## config.mk

```make
export PLATFORM = ihp-sg13g2
export DESIGN_NAME = uart_tx_param
export DESIGN_NICKNAME = d
export VERILOG_FILES = /design/src/rtl/uart_tx_param.sv
export SDC_FILE = /design/constraint.sdc
export NUM_CORES = 1
export LEC_CHECK = 0
export BUFFER_PORTS_ARGS = -buffer_cell sg13g2_buf_2
export CELL_PAD_IN_SITES_DETAIL_PLACEMENT = 0
export CELL_PAD_IN_SITES_GLOBAL_PLACEMENT = 1
export CORE_MARGIN = 18
export CORE_UTILIZATION = 45
export DETAILED_ROUTE_END_ITERATION = 10
export GPL_ROUTABILITY_DRIVEN = 0
export PLACE_DENSITY = 0.88
export SYNTH_ARGS = -nofsm -noshare
export SYNTH_HDL_FRONTEND = slang
export SYNTH_SLANG_ARGS = --single-unit
export TNS_END_PERCENT = 30
```

## constraint.sdc

```tcl
create_clock -name Clk -period 2.48 [get_ports Clk]
set_input_delay 0.496 -clock Clk [delete_from_list [all_inputs] [get_ports Clk]]
set_output_delay 0.496 -clock Clk [all_outputs]
set_load 0.01 [all_outputs]
```

## src/rtl/uart_tx_param.sv

```systemverilog
// Parameterised UART transmitter: Start in IDLE is taken on the next Clk edge, and Tx/Busy/TxDone are registered.
// Start arriving while Busy is dropped, not queued; tick paces each bit (OVERSAMPLE ticks per bit).
module uart_tx_param #(
   parameter int DATA_BITS  = 8,
   parameter int OVERSAMPLE = 16,
   parameter int PARITY_EN  = 0,
   parameter int PARITY_ODD = 0,
   parameter int STOP_BITS  = 1
) (
   input  logic                 Clk,
   input  logic                 Rst,
   input  logic                 tick,
   input  logic                 Start,
   input  logic [DATA_BITS-1:0] Data,
   output logic                 Tx,
   output logic                 Busy,
   output logic                 TxDone
);
   localparam int CW = (OVERSAMPLE > 1) ? $clog2(OVERSAMPLE) : 1;
   // DATA_BITS >= 5 keeps this wide enough for the stop-bit index too
   localparam int BW = $clog2(DATA_BITS);
   localparam logic [CW-1:0] CNT_LAST  = CW'(OVERSAMPLE - 1);
   localparam logic [BW-1:0] DATA_LAST = BW'(DATA_BITS - 1);
   localparam logic [BW-1:0] STOP_LAST = BW'(STOP_BITS - 1);

   typedef enum logic [2:0] {IDLE, START, DATA, PARITY, STOP} state_t;

   state_t               state_q, state_d;
   logic [CW-1:0]        cnt_q, cnt_d;
   logic [BW-1:0]        bit_q, bit_d;
   logic [DATA_BITS-1:0] shift_q, shift_d;
   logic                 par_q, par_d;
   logic                 tx_q, tx_d;
   logic                 busy_q, busy_d;
   logic                 done_q, done_d;
   logic                 bit_end;

   assign bit_end = tick && (cnt_q == CNT_LAST);

   always_comb begin
      state_d = state_q;
      cnt_d   = cnt_q;
      bit_d   = bit_q;
      shift_d = shift_q;
      par_d   = par_q;
      tx_d    = tx_q;
      busy_d  = busy_q;
      done_d  = 1'b0;
      if (state_q != IDLE && tick) begin
         cnt_d = bit_end ? '0 : cnt_q + CW'(1);
      end
      case (state_q)
         IDLE: begin
            tx_d   = 1'b1;
            busy_d = 1'b0;
            if (Start) begin
               shift_d = Data;
               par_d   = (^Data) ^ (PARITY_ODD != 0);
               cnt_d   = '0;
               bit_d   = '0;
               tx_d    = 1'b0;
               busy_d  = 1'b1;
               state_d = START;
            end
         end
         START: begin
            if (bit_end) begin
               tx_d    = shift_q[0];
               bit_d   = '0;
               state_d = DATA;
            end
         end
         DATA: begin
            if (bit_end) begin
               if (bit_q != DATA_LAST) begin
                  tx_d    = shift_q[1];
                  shift_d = shift_q >> 1;
                  bit_d   = bit_q + BW'(1);
               end else if (PARITY_EN != 0) begin
                  tx_d    = par_q;
                  state_d = PARITY;
               end else begin
                  tx_d    = 1'b1;
                  bit_d   = '0;
                  state_d = STOP;
               end
            end
         end
         PARITY: begin
            if (bit_end) begin
               tx_d    = 1'b1;
               bit_d   = '0;
               state_d = STOP;
            end
         end
         STOP: begin
            if (bit_end) begin
               if (bit_q != STOP_LAST) begin
                  bit_d = bit_q + BW'(1);
               end else begin
                  busy_d  = 1'b0;
                  done_d  = 1'b1;
                  state_d = IDLE;
               end
            end
         end
         default: state_d = IDLE;
      endcase
   end

   always_ff @(posedge Clk or posedge Rst) begin
      if (Rst) begin
         state_q <= IDLE;
         cnt_q   <= '0;
         bit_q   <= '0;
         shift_q <= '0;
         par_q   <= 1'b0;
         tx_q    <= 1'b1;
         busy_q  <= 1'b0;
         done_q  <= 1'b0;
      end else begin
         state_q <= state_d;
         cnt_q   <= cnt_d;
         bit_q   <= bit_d;
         shift_q <= shift_d;
         par_q   <= par_d;
         tx_q    <= tx_d;
         busy_q  <= busy_d;
         done_q  <= done_d;
      end
   end

   assign Tx     = tx_q;
   assign Busy   = busy_q;
   assign TxDone = done_q;
endmodule

```

==> results of run 1 <==
cell type report:
class,count,area (um^2)
inverters,6,32.7
repair buffers,18,156
flip-flops and latches,21,1030
clock inverters,3,16.3
clock buffers,5,45.4
fillers,251,2100
multi-input cells,90,875
metal layers:
| layer | GRT usage | share of wire | vias up |
|---|---|---|---|
| Metal4 | 0.00280 | 0.036 | 0 |
| Metal1 | - | - | 485 |
| Metal2 | 0.118 | 0.50 | 433 |
| Metal3 | 0.0757 | 0.46 | 26 |
| Metal5 | 0 | 0 | - |
cells in the final DEF, fill, tap and decap left out:
master,instances
and3_1,2
nor3_1,4
and2_1,2
xor2_1,2
nand3b_1,3
nand3_1,6
buf_2,19
nor2_1,6
buf_1,4
a221oi_1,1
a21oi_1,2
inv_1,9
or2_2,3
nand2_1,15
a21o_1,1
nor4_1,2
or4_1,1
or2_1,1
nand2b_1,4
nand4_1,1
mux2_2,1
o21ai_1,17
nand2_2,1
nor2_2,2
a22oi_1,10
nor3_2,1
dfrbpq_1,21
nor2b_1,2
stage by stage:
stage	utilization	power, mW	instance area, um^2	hold WS [ns]
after floorplan	-	0.860	2010	0.263
after global placement	0.491	0.904	2090	0.279
after detailed placement	0.491	0.913	2090	0.280
after CTS	0.506	1.02	2150	0.304
after global routing	0.506	1.08	2150	0.312
final	0.506	1.02	2150	0.299
kinds of logic (layout without fill, tap and decap cells):
| kind of cell | after synthesis | in the layout |
|---|---|---|
| buf+inv | 10 | 32 |
| xor+xnor | 2 | 2 |
| compound gates | 31 | 31 |
| mux | 1 | 1 |
| flops | 21 | 21 |
| simple gates | 56 | 56 |
critical path, stage by stage:
cell,delay [ns]
buf_2,0.09
or2_2,0.09
nand3_1,0.26
a21o_1,0.27
a22oi_1,0.11
inv_1,0.04
how the worst max path moves through the flow:
stage,to,from,cells past startpoint
floorplan,bit_q[2]$_DFFE_PP0P_,tick,5
global route,shift_q[5]$_DFFE_PP0P_,state_q[1]$_DFFE_PP0P_,6
detailed placement,shift_q[7]$_DFFE_PP0P_,Start,6
finish,shift_q[7]$_DFFE_PP0P_,Start,6
global placement,shift_q[7]$_DFFE_PP0P_,Start,6
CTS,shift_q[7]$_DFFE_PP0P_,state_q[1]$_DFFE_PP0P_,6
flip-flops by register name, summed over array words and instances, names as in the netlist:
name     flops
bit_q        3
Busy         1
shift_q      8
Tx           1
TxDone       1
state_q      3
cnt_q        4
power by group through the flow:
stage                     registers [mW]  logic [mW]  clock network [mW]
after global placement             0.688       0.215                   0
after CTS                          0.684       0.223               0.118
after global routing               0.695       0.251               0.133
after detailed placement           0.692       0.220                   0
final                              0.685       0.222               0.115
after floorplan                    0.674       0.186                   0
==> results.md, run 1 <==
- Hold-fix buffers, CTS: 0
- Seq cells post-synth: 21
- HP Class: flip-flop to flip-flop
- Tap Count: 0
- Post-route insts no fill: about 140
- Max-fanout violation count: 0
- FF-to-FF End: shift_q[7]$_DFFE_PP0P_
- FMAX: 788 MHz
- Yosys warns: 1
- Worst Max-Slew Pin Slew: 0.313 ns
- Slew Limit Fails: 0
- Maximum VDD drop: between 2 and 2.5 mV
- Sequential Power Share: 0.670
- Most frequent cells after synthesis: dfrbpq_1 (21), o21ai_1 (17), nand2_1 (15)
- Die Height: 103 um
- I/O pins: 15
- TritonCTS clock tree: built
- Number of detailed-route iterations in the first pass: 4
- Hold Path Origin: shift_q[0]$_DFFE_PP0P_
- Clk sinks: 21
- PD cells: around 470 mW/mm^2
- Place WS: 1.01 ns
- Hold Path Depth: 2
- Metal3 routed WL: 1520 um
- Syn_area_per_cell: between 15 and 20 um^2
- Synth area leaders: dfrbpq_1 (51%), o21ai_1 (7.7%), nand2_1 (5.4%)
- Ys flop type: dfrbpq_1
- DRT Metal2 WL: approximately 1700 um
- Post-synthesis sequential area ratio: 0.513
- MaxCap Viol Count: 0
- CTS clk-pin slew, worst paths: 0.06 ns
- Diode count: 0
- Post-CTS Setup Bufs: 0
- Worst-Skew Late Latency: 0.19 ns
- Final count of hold timing violations: 0
- Final period utilization: 0.512
- WP data arrival: 1.36 ns
- Simple-Gate Fraction of Synth Area: 0.258
- Most common cell in the netlist: dfrbpq_1
- Cts bufs inserted: 5
- Slew margin rel.: 0.875
- Synth cell types: 29
- Resized Gates After CTS: 0
- R2R Path Start: state_q[1]$_DFFE_PP0P_
- LEAKAGE: 140 nW
- Port Buffers: 14
- Int Pwr: between 700 and 800 uW
- H-tree depth: 2
- RSZ-0062 raised after global routing: no
- Placed Instances: between 100 and 150
- Largest area contributor in the netlist: dfrbpq_1
- Starting Density: 0.471
- Synth Instances: approximately 120
- Residual DRC: 0
- Mapped Nets: 133
- Metal4 routed WL: 118 um
- Comb power frac: 0.218
- Wirelength, routed: 3300 um
- Worst Hold Path EP: shift_q[0]$_DFFE_PP0P_
- GRT Overall Usage: 0.0476
- DR WL/cell: 23.1 um
- XOR/XNOR Fraction of Synth Area: 0.0145
- CP endpoint kind: flip-flop
- Total grt overflow: 0
- Reg2Reg Depth: 6
- Post-route setup TNS: 0 ns
- Setup violators final: 0
- Worst Clk Skew: 0.00384 ns
- DP Wirelength: 2450 um
- Vias in the first global route: 932
- Layout Area Growth over Synthesis: 7.32%
- Clk network pwr share: 0.112
- Post-synthesis mux area share: 0.00995
- Top cell type's share of synthesized area: 0.513
- Outcome: finished clean
- Clock buffer depth: 2
- Die area: 0.0106 mm^2
- Worst Path Class, Setup: input port to flip-flop
- Share of cells above drive strength 1: 0.189
- DR vias: 944
- Core Box Area: ~0.0043 mm^2
- Largest net degree at the start of global routing: 9
- Initial antenna violation count: 0
- Post-synthesis cell area: 0.00201 mm^2
- Largest family of logic cells by synthesized area: simple AND/OR/NAND/NOR gates
- Global-route wire length before repair: 5530 um
- Root Driver: buf_2
- Post-route ant nets: 0
- Crit Path Max Fanout: 8
- Sw frac: 0.248
- Post-synthesis compound-gate area fraction: 0.154
- Num rows: 17
- Critical path launch point type: input port
- Sw power: between 200 and 300 uW
- Final nets: 154
- Min Tclk post-route: 1.27 ns
- WP data required: about 2.6 ns
- Reg2Reg Setup Slack: 1.21 ns
- Smallest setup slack after layout: approximately 1.2 ns
- Vias per inst: around 6.6
- 1st-iter DRT viols: 54
- Die X: 103 um
(Power assumes the default switching activity.)
==> run 2, diff against run 1 <==
==> constraint.sdc (replaced) <==
create_clock -name Clk -period 1.24 [get_ports Clk]
set_input_delay 0.248 -clock Clk [delete_from_list [all_inputs] [get_ports Clk]]
set_output_delay 0.248 -clock Clk [all_outputs]
set_load 0.01 [all_outputs]
==> run 2 against run 1 <==
  * First-iteration DRC count is 63% higher
  * Largest cell class unchanged
  * Cell count increased by 4.2%
  * Register-to-register slack got worse by 1.1 ns
==> results.md, run 2 (synthesized netlist as in run 1, its figures left out) <==
- Post-route cell area: 0.00220 mm^2 (was 0.00215 mm^2)
- Biggest registers after layout: shift_q: 8 flops, cnt_q: 4 flops (unchanged)
- Final Util: 0.517 (was 0.506)
- Residual DRC: 0 (unchanged)
- Max-fanout violation count: 0 (unchanged)
- 1st-iter DRT viols: 88 (was 54)
- Reg2Reg Depth: 6 (unchanged)
- Maximum VDD drop: 5.74 mV (was 2.40 mV)
- Worst-Skew Late Latency: 0.20 ns (was 0.19 ns)
- CP delay by family, top: simple AND/OR/NAND/NOR gates (was compound AO/OA/AOI/OAI gates)
- Initial antenna violation count: 0 (unchanged)
- FF+latch area: 0.00103 mm^2 (unchanged)
- Worst Clk Skew: 0.00713 ns (was 0.00384 ns)
- HP Class: input port to flip-flop (was flip-flop to flip-flop)
- Area after DPL: 0.00213 mm^2 (was 0.00209 mm^2)
- Sequential Power Share: 0.656 (was 0.670)
- Post-route ant nets: 0 (unchanged)
- Die X: 103 um (unchanged)
- Diode count: 0 (unchanged)
- FMAX: about 890 MHz
- Number of fill cells in the layout: 251 (unchanged)
- Sw frac: 0.252 (was 0.248)
- Vias per inst: 6.22 (was 6.60)
- Crit Path Max Fanout: 8 (unchanged)
- WP data required: 1.32 ns (was 2.57 ns)
- Sw power: 523 uW (was 253 uW)
- R2R Path Start: state_q[0]$_DFFE_PP0P_ (was state_q[1]$_DFFE_PP0P_)
- Wirelength, routed: 3240 um (was 3300 um)
- Hold Path Depth: 3 (was 2)
- Vias in the first global route: 946 (was 932)
- Root Driver: buf_2 (unchanged)
- Tap Count: 0 (unchanged)
- Clk network pwr share: 0.117 (was 0.112)
- TritonCTS clock tree: built (unchanged)
- Port Buffers: 14 (unchanged)
- Comb power frac: 0.226 (was 0.218)
- Number of detailed-route iterations in the first pass: 4 (unchanged)
- Int Pwr: 1.55 mW (was 768 uW)
- Min Tclk post-route: 1.13 ns
- Total power: 2.07 mW (was 1.02 mW)
- Die area: 0.0106 mm^2 (unchanged)
- DR vias: 927 (was 944)
- Slew margin rel.: 0.912 (was 0.875)
- CP max stage cell: dfrbpq_1 (was a21o_1)
- Post-route setup TNS: 0 ns (unchanged)
- Most frequent cells in the layout: dfrbpq_1 (21), buf_2 (20), o21ai_1 (17) (was dfrbpq_1 (21), buf_2 (19), o21ai_1 (17))
- Starting Density: 0.471 (unchanged)
- H-tree depth: 2 (unchanged)
- Max reg flops: 8 (unchanged)
- Cts bufs inserted: 5 (unchanged)
- Largest Register: shift_q (unchanged)
- Clock buffer depth: 2 (unchanged)
- DR WL/cell: 21.7 um (was 23.1 um)
- CTS clk-pin slew, worst paths: 0.07 ns (was 0.06 ns)
- Num rows: 17 (unchanged)
- CP Buf/Inv Count: 1 (was 2)
- GRT Overall Usage: 0.0481 (was 0.0476)
- LEAKAGE: 137 nW (was 140 nW)
- WP data arrival: 1.21 ns (was 1.36 ns)
- Die Height: 103 um (unchanged)
- Multi-input gate area: 875 um^2 (unchanged)
- Worst path cell trace: or2_2 -> nor3_1 -> a221oi_1 -> buf_2 -> or4_1 -> nand3_1 (was buf_2 -> or2_2 -> nand3_1 -> a21o_1 -> a22oi_1 -> inv_1)
- I/O pins: 15 (unchanged)
- Global-route wire length before repair: 5520 um (was 5530 um)
- Layout Area Growth over Synthesis: 9.58% (was 7.32%)
- Worst Hold Path EP: shift_q[7]$_DFFE_PP0P_ (was shift_q[0]$_DFFE_PP0P_)
- DP Wirelength: 2430 um (was 2450 um)
- CP endpoint kind: flip-flop (unchanged)
- Slew Limit Fails: 0 (unchanged)
- Largest net degree at the start of global routing: 9 (unchanged)
- RSZ-0062 raised after global routing: yes (was no)
- Final period utilization: 0.911
- Final nets: 160 (was 154)
- Critical path launch point type: flip-flop (was input port)
- MaxCap Viol Count: 0 (unchanged)
- Core Box Area: 0.00426 mm^2 (unchanged)
- Max incr delay on CP: 0.25 ns (was 0.27 ns)
- Setup violators final: 0 (unchanged)
- Share of cells above drive strength 1: 0.188 (was 0.189)
- Outcome: finished clean (unchanged)
- Commonest non-fill, non-tap cell in the layout: dfrbpq_1 (unchanged)
- Worst Max-Slew Pin Slew: 0.221 ns (was 0.313 ns)
- Clk sinks: 21 (unchanged)
- FF-to-FF End: bit_q[2]$_DFFE_PP0P_ (was shift_q[7]$_DFFE_PP0P_)
- Reg2Reg Setup Slack: 0.11 ns (was 1.21 ns)
- Worst Path Class, Setup: flip-flop to flip-flop (was input port to flip-flop)
- Final count of hold timing violations: 0 (unchanged)
- Total grt overflow: 0 (unchanged)
- Hold Path Origin: Data[7] (was shift_q[0]$_DFFE_PP0P_)
- PD cells: 943 mW/mm^2 (was 474 mW/mm^2)
==> run 2: repair_timing <==
item / 4_1_cts / 5_1_grt
hold buffers: 0 / 0
gates resized for setup: 0 / 0
setup buffers: 0 / 1
setup endpoints to repair: 0 / 4
==> run 2: layout make-up <==
class                   count  area share
flip-flops and latches     21       0.468
multi-input cells          90       0.398
repair buffers             24      0.0916
clock buffers               5      0.0206
inverters                   6      0.0149
clock inverters             3     0.00743
==> run 2: routing by layer <==
layer / GRT usage / wire (um) / vias up
Metal1: - / - / 495
Metal2: 0.126 / 1660 / 416
Metal3: 0.0733 / 1480 / 16
Metal4: 0 / 99 / 0
Metal5: 0 / 0 / -
==> run 2: stage by stage <==
step	setup WS, ns	cells	hold WS (ns)
after floorplan	0.225	121	0.263
after CTS	0.0804	148	0.234
after global routing	-0.0230	149	0.229
final	0.110	149	0.239
after global placement	0.126	140	0.273
after detailed placement	0.0894	140	0.280
==> run 2: worst max path at each step <==
stage / to / startpoint / depth (start not counted)
global placement: bit_q[2]$_DFFE_PP0P_ / tick / 6
floorplan: bit_q[2]$_DFFE_PP0P_ / state_q[1]$_DFFE_PP0P_ / 6
finish: bit_q[2]$_DFFE_PP0P_ / state_q[0]$_DFFE_PP0P_ / 6
CTS: bit_q[2]$_DFFE_PP0P_ / bit_q[1]$_DFFE_PP0P_ / 5
detailed placement: bit_q[2]$_DFFE_PP0P_ / tick / 6
global route: shift_q[5]$_DFFE_PP0P_ / state_q[2]$_DFFE_PP0P_ / 5
==> run 2: power groups by stage <==
stage          logic (mW)  clock network, mW  registers, mW
5_1_grt             0.537              0.272           1.38
3_5_place_dp        0.461                  0           1.38
2_1_floorplan       0.372                  0           1.35
4_1_cts             0.466              0.252           1.36
6_report            0.470              0.243           1.36
3_3_place_gp        0.446                  0           1.37
==> run 2: tightest hold or removal path: cells and delay by family <==
kind            cells  cell delay, ns
compound gates      1            0.07
buf+inv             2            0.09
==> run 3, diff against run 2 <==
--- a/config.mk
+++ b/config.mk
@@ -8,11 +8,10 @@
 export BUFFER_PORTS_ARGS = -buffer_cell sg13g2_buf_2
 export CELL_PAD_IN_SITES_DETAIL_PLACEMENT = 0
 export CELL_PAD_IN_SITES_GLOBAL_PLACEMENT = 1
-export CORE_MARGIN = 18
 export CORE_UTILIZATION = 45
 export DETAILED_ROUTE_END_ITERATION = 10
 export GPL_ROUTABILITY_DRIVEN = 0
-export PLACE_DENSITY = 0.88
+export PLACE_DENSITY = 0.8
 export SYNTH_ARGS = -nofsm -noshare
 export SYNTH_HDL_FRONTEND = slang
 export SYNTH_SLANG_ARGS = --single-unit
==> run 3 against run 2 <==
  * Combinational power up 2%
  * Cell count up 1.3%
  * Sequential share of layout area decreased by 0.34 points
  * Register-to-register slack hardly changed
  * Sequential power about the same
  * Core utilization increased by 0.38 points
  * Via count grew 2.9%
  * Critical path depth did not move
  * Largest cell class unchanged
  * Total power down 0.19%
  * Count of clock-buffer cells in the layout unchanged
  * Critical path type unchanged
==> results.md, run 3 (synthesized netlist as in run 1, its figures left out) <==
- Final nets: 162 (was 160)
- Number of detailed-route iterations in the first pass: 4 (unchanged)
- PD cells: 934 mW/mm^2 (was 943 mW/mm^2)
- Critical path launch point type: flip-flop (unchanged)
- Setup violators final: 0 (unchanged)
- Diode count: 0 (unchanged)
- Layout Area Growth over Synthesis: 10.4% (was 9.58%)
- Min Tclk post-route: 1.14 ns (was 1.13 ns)
- Final period utilization: 0.922 (was 0.911)
- Clk sinks: 21 (unchanged)
- Residual DRC: 0 (unchanged)
- Die area: 0.0104 mm^2 (was 0.0106 mm^2)
- Total power: 2.07 mW (about the same)
- Worst-Skew Late Latency: 0.20 ns (about the same)
- Vias per inst: 6.32 (was 6.22)
- WP data required: 1.32 ns (about the same)
- Largest Register: shift_q (unchanged)
- CP max stage cell: dfrbpq_1 (unchanged)
- Sequential Power Share: 0.654 (was 0.656)
- Outcome: finished clean (unchanged)
- Slew margin rel.: 0.911 (was 0.912)
- Crit Path Max Fanout: 6 (was 8)
- Num rows: 17 (unchanged)
- Root Driver: buf_2 (unchanged)
- Max-fanout violation count: 0 (unchanged)
- Starting Density: 0.471 (unchanged)
- Post-route ant nets: 0 (unchanged)
- TritonCTS clock tree: built (unchanged)
- Total grt overflow: 0 (unchanged)
- Vias in the first global route: 976 (was 946)
- Worst Max-Slew Pin Slew: 0.222 ns (was 0.221 ns)
- Final count of hold timing violations: 0 (unchanged)
- DR WL/cell: 22.6 um (was 21.7 um)
- Number of fill cells in the layout: 253 (was 251)
- Post-route cell area: 0.00222 mm^2 (was 0.00220 mm^2)
- Worst path cell trace: or2_2 -> nor3_1 -> a221oi_1 -> buf_2 -> or4_1 -> nand3_1 (unchanged)
- CP delay by family, top: simple AND/OR/NAND/NOR gates (unchanged)
- Die Height: 102 um (was 103 um)
- Biggest registers after layout: shift_q: 8 flops, cnt_q: 4 flops (unchanged)
- Slew Limit Fails: 0 (unchanged)
- Core Box Area: 0.00426 mm^2 (unchanged)
- H-tree depth: 2 (unchanged)
- Clk network pwr share: 0.113 (was 0.117)
- HP Class: input port to flip-flop (unchanged)
- FF+latch area: 0.00103 mm^2 (unchanged)
- I/O pins: 15 (unchanged)
- Worst Path Class, Setup: flip-flop to flip-flop (unchanged)
- Wirelength, routed: 3410 um (was 3240 um)
- Cts bufs inserted: 5 (unchanged)
- Initial antenna violation count: 0 (unchanged)
- Largest net degree at the start of global routing: 9 (unchanged)
- Port Buffers: 14 (unchanged)
- Int Pwr: 1.55 mW (about the same)
- Clock buffer depth: 2 (unchanged)
- Hold-fix buffers, CTS: 0 (unchanged)
- DR vias: 954 (was 927)
- WP data arrival: 1.22 ns (was 1.21 ns)
- Max reg flops: 8 (unchanged)
- Area after DPL: 0.00214 mm^2 (was 0.00213 mm^2)
- Die X: 102 um (was 103 um)
- Worst Clk Skew: 0.00983 ns (was 0.00713 ns)
- Global-route wire length before repair: 5650 um (was 5520 um)
- Sw frac: 0.249 (was 0.252)
- DP Wirelength: 2570 um (was 2430 um)
- LEAKAGE: 136 nW (was 137 nW)
- Fin Hold WS: 0.254 ns (was 0.239 ns)
- Sw power: 516 uW (was 523 uW)
- FMAX: 875 MHz (was 885 MHz)
- Comb power frac: 0.232 (was 0.226)
- 1st-iter DRT viols: 67 (was 88)
- Tap Count: 0 (unchanged)
- Post-route setup TNS: 0 ns (unchanged)
- CTS clk-pin slew, worst paths: 0.07 ns (about the same)
- GRT Overall Usage: 0.0495 (was 0.0481)
- Multi-input gate area: 875 um^2 (unchanged)
- Share of cells above drive strength 1: 0.192 (was 0.188)
- Most frequent cells in the layout: dfrbpq_1 (21), buf_2 (21), o21ai_1 (17) (was dfrbpq_1 (21), buf_2 (20), o21ai_1 (17))
- Max incr delay on CP: 0.24 ns (was 0.25 ns)
- Maximum VDD drop: 11.3 mV (was 5.74 mV)
- MaxCap Viol Count: 0 (unchanged)
- CP Buf/Inv Count: 1 (unchanged)
- CP endpoint kind: flip-flop (unchanged)
- RSZ-0062 raised after global routing: no (was yes)
[run 3: cell count changes in the layout (fill, tap and decap cells not counted), sizes merged]
cell	delta
buf	+2
[run 3: routing by layer]
| layer | track usage | wire length [um] | up-vias |
|---|---|---|---|
| Metal5 | 0 | 0 | - |
| Metal2 | 0.128 | 1750 | 432 |
| Metal3 | 0.0767 | 1540 | 21 |
| Metal4 | 0 | 119 | 0 |
| Metal1 | - | - | 501 |
[run 3: final cells by class]
| class | count | area share |
|---|---|---|
| flip-flops and latches | 21 | 0.464 |
| repair buffers | 26 | 0.0983 |
| inverters | 6 | 0.0147 |
| multi-input cells | 90 | 0.395 |
| clock buffers | 5 | 0.0205 |
| clock inverters | 3 | 0.00737 |
[run 3: path summary, 6_finish.rpt]
check                                  startpoint                endpoint  slack [ns]  cells after the start
min in group asynchronous                     Rst  state_q[0]$_DFFE_PP0P_        0.39                      2
max in group asynchronous                     Rst  shift_q[6]$_DFFE_PP0P_        0.56                      3
hold reg to reg            shift_q[2]$_DFFE_PP0P_  shift_q[2]$_DFFE_PP0P_        0.30                      2
setup / recovery           state_q[1]$_DFFE_PP0P_    bit_q[2]$_DFFE_PP0P_         0.1                      6
setup reg to reg           state_q[1]$_DFFE_PP0P_    bit_q[2]$_DFFE_PP0P_         0.1                      6
hold / removal                            Data[7]  shift_q[7]$_DFFE_PP0P_        0.25                      3
[run 3: tightest hold or removal path, cell delays in order]
cell	delay [ns]
buf_2	0.06
a22oi_1	0.07
inv_1	0.04
[run 3: timing repair]
action,CTS,global route
resized for setup,0,0
setup buffers,0,1
setup endpoints to repair,0,1
[run 3: through the flow]
step / setup slack [ns] / util / instances
finish: 0.0969 / 0.520 / 151
global route: 0.00855 / 0.520 / 151
CTS: 0.0817 / 0.518 / 150
detailed placement: 0.0570 / 0.504 / 142
global placement: 0.118 / 0.504 / 142
floorplan: 0.225 / - / 121
[run 3: power by group through the flow]
stage                     Sequential (mW)  Combinational, mW  Clock (mW)
after detailed placement             1.37              0.470           0
final                                1.35              0.481       0.234
after floorplan                      1.35              0.372           0
after global placement               1.37              0.454           0
after global routing                 1.37              0.548       0.275
after CTS                            1.35              0.475       0.242
